$ cat config.mk
export PLATFORM = ihp-sg13g2
export DESIGN_NAME = inst_cache
export DESIGN_NICKNAME = d
export VERILOG_FILES = /design/src/rtl/inst_cache.sv
export SDC_FILE = /design/constraint.sdc
export NUM_CORES = 2
export LEC_CHECK = 0
export BUFFER_PORTS_ARGS = -buffer_cell sg13g2_buf_2
export CAP_MARGIN = 20
export CORE_MARGIN = 17
export CORE_UTILIZATION = 50
export CTS_CLUSTER_SIZE = 5
export DETAILED_ROUTE_END_ITERATION = 10
export HOLD_SLACK_MARGIN = 0.1
export PLACE_DENSITY = 0.71
export SKIP_CTS_REPAIR_TIMING = 1
export SLEW_MARGIN = 5
export SYNTH_ARGS = -nofsm -noshare
export SYNTH_HDL_FRONTEND = slang
export SYNTH_SLANG_ARGS = --single-unit
$ cat constraint.sdc
create_clock -name clk -period 1.8 [get_ports clk]
set_input_delay 0.09 -clock clk [delete_from_list [all_inputs] [get_ports clk]]
set_output_delay 0.09 -clock clk [all_outputs]
set_load 0.01 [all_outputs]
$ cat src/rtl/inst_cache.sv
// Direct-mapped read-only instruction cache with zero-latency hits and per-word burst refill.
// Optional ICACHE_STATS_EN macro adds saturating hit_cnt/miss_cnt ports.
module inst_cache #(
    parameter int LINES          = 16,
    parameter int WORDS_PER_LINE = 4
) (
    input  logic        clk,
    input  logic        rst,
    input  logic [31:0] cpu_adr,
    output logic [31:0] cpu_inst,
    output logic        cpu_ready,
    input  logic        flush,
    output logic        mem_req,
    output logic [31:0] mem_adr,
    input  logic [31:0] mem_rdata,
    input  logic        mem_ack
`ifdef ICACHE_STATS_EN
    ,
    output logic [31:0] hit_cnt,
    output logic [31:0] miss_cnt
`endif
);

    localparam int WO = $clog2(WORDS_PER_LINE);
    localparam int IW = $clog2(LINES);
    localparam int TW = 30 - WO - IW;
    localparam logic [WO-1:0] LAST = WO'(WORDS_PER_LINE - 1);

    typedef enum logic {IDLE, REFILL} state_t;

    state_t          state;
    logic [WO-1:0]   cnt;
    logic [IW-1:0]   fill_idx;
    logic [TW-1:0]   fill_tag;
    logic            flush_pending;
    logic [LINES-1:0] valid;

    logic [31:0]     data_mem [LINES][WORDS_PER_LINE];
    logic [TW-1:0]   tag_mem  [LINES];

    logic [WO-1:0]   ofs;
    logic [IW-1:0]   idx;
    logic [TW-1:0]   tag;
    logic            hit;
    logic            word_ack;
    logic            last_ack;

    assign ofs = cpu_adr[WO+1:2];
    assign idx = cpu_adr[WO+IW+1:WO+2];
    assign tag = cpu_adr[31:WO+IW+2];

    assign hit       = (state == IDLE) && valid[idx] && (tag_mem[idx] == tag);
    assign cpu_ready = hit;
    assign cpu_inst  = hit ? data_mem[idx][ofs] : 32'd0;

    // Acks are only meaningful while a word request is outstanding.
    assign word_ack = (state == REFILL) && mem_req && mem_ack;
    assign last_ack = word_ack && (cnt == LAST);

    always_ff @(posedge clk or negedge rst) begin
        if (!rst) begin
            state         <= IDLE;
            cnt           <= '0;
            fill_idx      <= '0;
            fill_tag      <= '0;
            flush_pending <= 1'b0;
            valid         <= '0;
            mem_req       <= 1'b0;
            mem_adr       <= 32'd0;
        end else begin
            case (state)
                IDLE: begin
                    if (flush) begin
                        valid <= '0;
                    end else if (!hit) begin
                        fill_idx <= idx;
                        fill_tag <= tag;
                        cnt      <= '0;
                        mem_req  <= 1'b1;
                        mem_adr  <= {cpu_adr[31:WO+2], {(WO+2){1'b0}}};
                        state    <= REFILL;
                    end
                end
                REFILL: begin
                    if (flush) begin
                        flush_pending <= 1'b1;
                    end
                    if (word_ack) begin
                        if (cnt == LAST) begin
                            // A flush seen at any point during the fill discards the new line too.
                            if (flush || flush_pending) begin
                                valid <= '0;
                            end else begin
                                valid[fill_idx] <= 1'b1;
                            end
                            flush_pending <= 1'b0;
                            cnt           <= '0;
                            mem_req       <= 1'b0;
                            state         <= IDLE;
                        end else begin
                            cnt     <= cnt + 1'b1;
                            mem_adr <= mem_adr + 32'd4;
                        end
                    end
                end
                default: state <= IDLE;
            endcase
        end
    end

    // Storage arrays carry no reset; the valid bits alone decide whether they are trusted.
    always_ff @(posedge clk) begin
        if (word_ack) begin
            data_mem[fill_idx][cnt] <= mem_rdata;
        end
        if (last_ack) begin
            tag_mem[fill_idx] <= fill_tag;
        end
    end

`ifdef ICACHE_STATS_EN
    logic miss_event;

    assign miss_event = (state == IDLE) && !hit && !flush;

    always_ff @(posedge clk or negedge rst) begin
        if (!rst) begin
            hit_cnt  <= 32'd0;
            miss_cnt <= 32'd0;
        end else if (flush) begin
            hit_cnt  <= 32'd0;
            miss_cnt <= 32'd0;
        end else begin
            if (hit && (hit_cnt != 32'hFFFF_FFFF)) begin
                hit_cnt <= hit_cnt + 32'd1;
            end
            if (miss_event && (miss_cnt != 32'hFFFF_FFFF)) begin
                miss_cnt <= miss_cnt + 32'd1;
            end
        end
    end
`endif

endmodule

==> results by group <==
Global routing
  • Routing usage on Metal3: between 20% and 30%
  • Overall Global Routing Usage: 12.87%
  • GR Overflow Total: 0
  • Initial antenna violation count: 9
  • Largest net degree at the start of global routing: 17
  • Number of global-route vias before repair: 78460
  • GR peak layer: Metal2
  • First-pass GRT wire length: 684600 microns
  • GR Util Metal2: slightly above 30%
  • Metal4 usage: less than 1%

Setup path
  • Startpoint Class: input pin
  • CP cell instances: buf_2 -> buf_8 -> buf_8 -> buf_1 -> buf_2 -> buf_1 -> nor3_1 -> nor4_2 -> o21ai_1 -> nor4_2 -> and4_1 -> nand4_1 -> buf_4 -> buf_8 -> inv_16 -> buf_2 -> buf_16 -> and2_1 -> buf_2
  • Crit path required time: around 1700 ps
  • Critical setup path kind: in2out
  • Reg2Reg Depth: 19
  • Family with the most delay on the worst path: buffers and inverters
  • WP depth: 19
  • Crit path capture type: primary output
  • Crit path DAT: 2590 ps
  • Largest stage delay, worst path: between 200 and 300 ps
  • Slowest CP cell: buf_1
  • CP Buf/Inv Count: 12
  • CP Max Fanout: 8
  • Most frequent cell on the critical path: buf_2

Power
  • PwrDens: just under 800 mW/mm^2
  • Worst VDD drop: between 15 and 20 mV
  • Pleak: 11530 nW
  • Final Total Pwr: ~0.21 W

Hold path
  • Hold depth: 3
  • Hold Crit Class: in2reg

Logic synthesis
  • Avg Cell Area, Syn: about 28 sq um
  • Post-synthesis instance total: roughly 7500
  • Register bit total from synthesis: about 2500
  • Cell variety after synth: 36
  • Synth Cell Area: around 0.21 sq mm
  • Yosys Warn Count: 1
  • Seq/Total Area, Yosys: between 50 and 60%

STA
  • Hold_ws: ~220 ps
  • Highest clock rate: roughly 370 MHz
  • Max transition margin: between 70% and 80%
  • Clk_skew: roughly 19 ps
  • Worst slew pin tran: between 500 and 600 ps
  • Fin crit period: roughly 2700 ps
  • Pins Over Slew Limit: 0
  • Final setup margin: -883.4 ps
  • Period Utilization, post-route: 149.1%
  • RSZ-0062 raised after global routing: yes
  • Fin. Hold Viols: 0
  • Final setup viols: between 90 and 100
  • Max-fanout violation count: 1

Placed design
  • Routability cong.: roughly 0.46
  • # port buffers: between 100 and 150
  • Cells after DPL: roughly 11000
  • HPWL Detailed: 353200 microns
  • Pre-CTS setup slack: -1378 ps

Clocking
  • Bufs on Longest Clock Path: 4
  • H-tree Lvls: 7
  • Clock root buffer: buf_16
  • Clk pin slew, worst setup/hold paths: around 20 ps
  • CTS Sinks: around 2500
  • Total CTS buffers: ~650
  • CTS tree: done
  • Skew-Pair Late Insertion Delay: 500 ps

Die
  • Initial core utilization: between 50 and 60%
  • Die W: 683.6 microns
  • Tapcells: 0
  • Core Rows: about 170
  • Die area: roughly 0.47 sq mm
  • Io pins: around 130
  • Core area: ~0.42 sq mm
  • Die Y-Extent: 683.6 microns

Final layout
  • Register Area: 0.1230 sq mm
  • Synth-to-layout area growth: 30.76%
  • Number of fill cells: ~17000
  • Nets: 11870
  • Area of the multi-input gates: about 0.08 sq mm
  • Most frequent cells in the layout: dfrbpq_1, tiehi, mux2_1
  • Fin util: approximately two thirds
  • Share of cells above drive strength 1: a little over an eighth
  • # diodes: 0
  • Most common cell after layout, fill and taps aside: dfrbpq_1
  • Layout Cells excl Fill: roughly 12000

Route
  • Detailed-route DRC error count: 0
  • Wire length per cell: between 40 and 50 microns
  • Routed Antenna Nets: 0
  • First-pass DRT Iterations: 5
  • Routed via count: 73470
  • Drt via density: 6.222
  • Detailed Route WL: just under 500000 microns
  • Starting DRT DRC Count: ~3900

Run
  • Max cap viols: 0

Outcome
  • Failing checks: max-fanout violations, negative setup slack
  • Status: finished with violations
cells by family (layout without fill, tap and decap cells):
family,count (synthesis),count (layout),synth area share [%]
AND/OR/NAND/NOR,610,610,2.416
other,2,2434,0.006880
flip-flops,2511,2511,58.31
buffers and inverters,956,2782,3.876
XOR/XNOR,29,29,0.1995
AO/OA/AOI/OAI,354,354,1.561
multiplexers,3087,3087,33.63
registers in the layout, indices dropped and copies added (netlist names), 2 cells and up:
register	count
valid	16
fill_idx	4
mem_adr	30
tag_mem	384
fill_tag	24
cnt	2
data_mem	2048
worst reg2reg max path, delay by kind of cell (launching register included):
kind / cells / stage delay [ps]
buffers and inverters: 10 / 880
and+or+nand+nor: 3 / 500
muxes: 3 / 410
AOI/OAI and AO/OA: 2 / 280
DFF: 1 / 180
xor gates and xnor gates: 1 / 120
layer usage:
layer | vias up | share of wire [%] | wire length [microns]
Metal1 | 36700 | - | -
Metal2 | 35350 | 52 | 252700
Metal3 | 1403 | 45 | 218500
Metal4 | 12 | 2.5 | 11970
Metal5 | - | 0.013 | 64
worst paths after layout:
path,from,to,slack [ps]
worst max-delay path,cpu_adr[6],cpu_inst[24],-880
worst min-delay path,mem_rdata[18],data_mem[0][114],220
worst max register to register,tag_mem[7][5],mem_adr[2],-690
worst min register to register,tag_mem[6][16],tag_mem[6][16],280
max in group asynchronous,rst,fill_idx[3],1000
min in group asynchronous,rst,mem_adr[4],380
per-stage QoR:
stage | TNS [ps] | area [sq um]
2_1_floorplan | 0 | 228700
3_3_place_gp | -77380 | 243700
3_5_place_dp | -88240 | 243700
4_1_cts | -63160 | 273500
5_1_grt | -70090 | 275900
6_report | -58250 | 275900
Yosys cell counts, drive strengths merged:
cell	number	area (sq um)
xnor2	28	406.4
tielo	1	7.258
or3	4	50.80
inv	44	243.1
nand3b	11	139.7
a21oi	59	535.2
nand3	59	535.2
buf	912	7934
or2	9	81.65
nor3	25	226.8
a21o	5	63.50
xor2	1	14.52
a22oi	11	119.3
a221oi	8	116.1
nor4	12	163.3
mux2	2338	42420
dfrbpq	2511	123000
and3	9	114.3
nand2b	19	172.4
and2	45	408.2
and4	8	116.1
o21ai	271	2459
nor2	65	479.0
nor2b	20	185.1
mux4	749	28540
nand2	304	2206
tiehi	1	7.258
nand4	20	217.7
final cells by class:
class | count | area share (%)
tie | 2434 | 6.403
inverter | 44 | 0.09866
clock inverter | 1 | 0.001973
multi-input combinational | 4080 | 28.97
clock buffer | 658 | 10.81
sequential | 2511 | 44.59
timing repair buffer | 2079 | 9.126
power by group:
group | internal [W] | switching [W]
registers | 0.104 | 0.00733
logic | 0.0183 | 0.0112
clock network | 0.0529 | 0.0212
total | 0.175 | 0.0398
(Power assumes the default switching activity.)
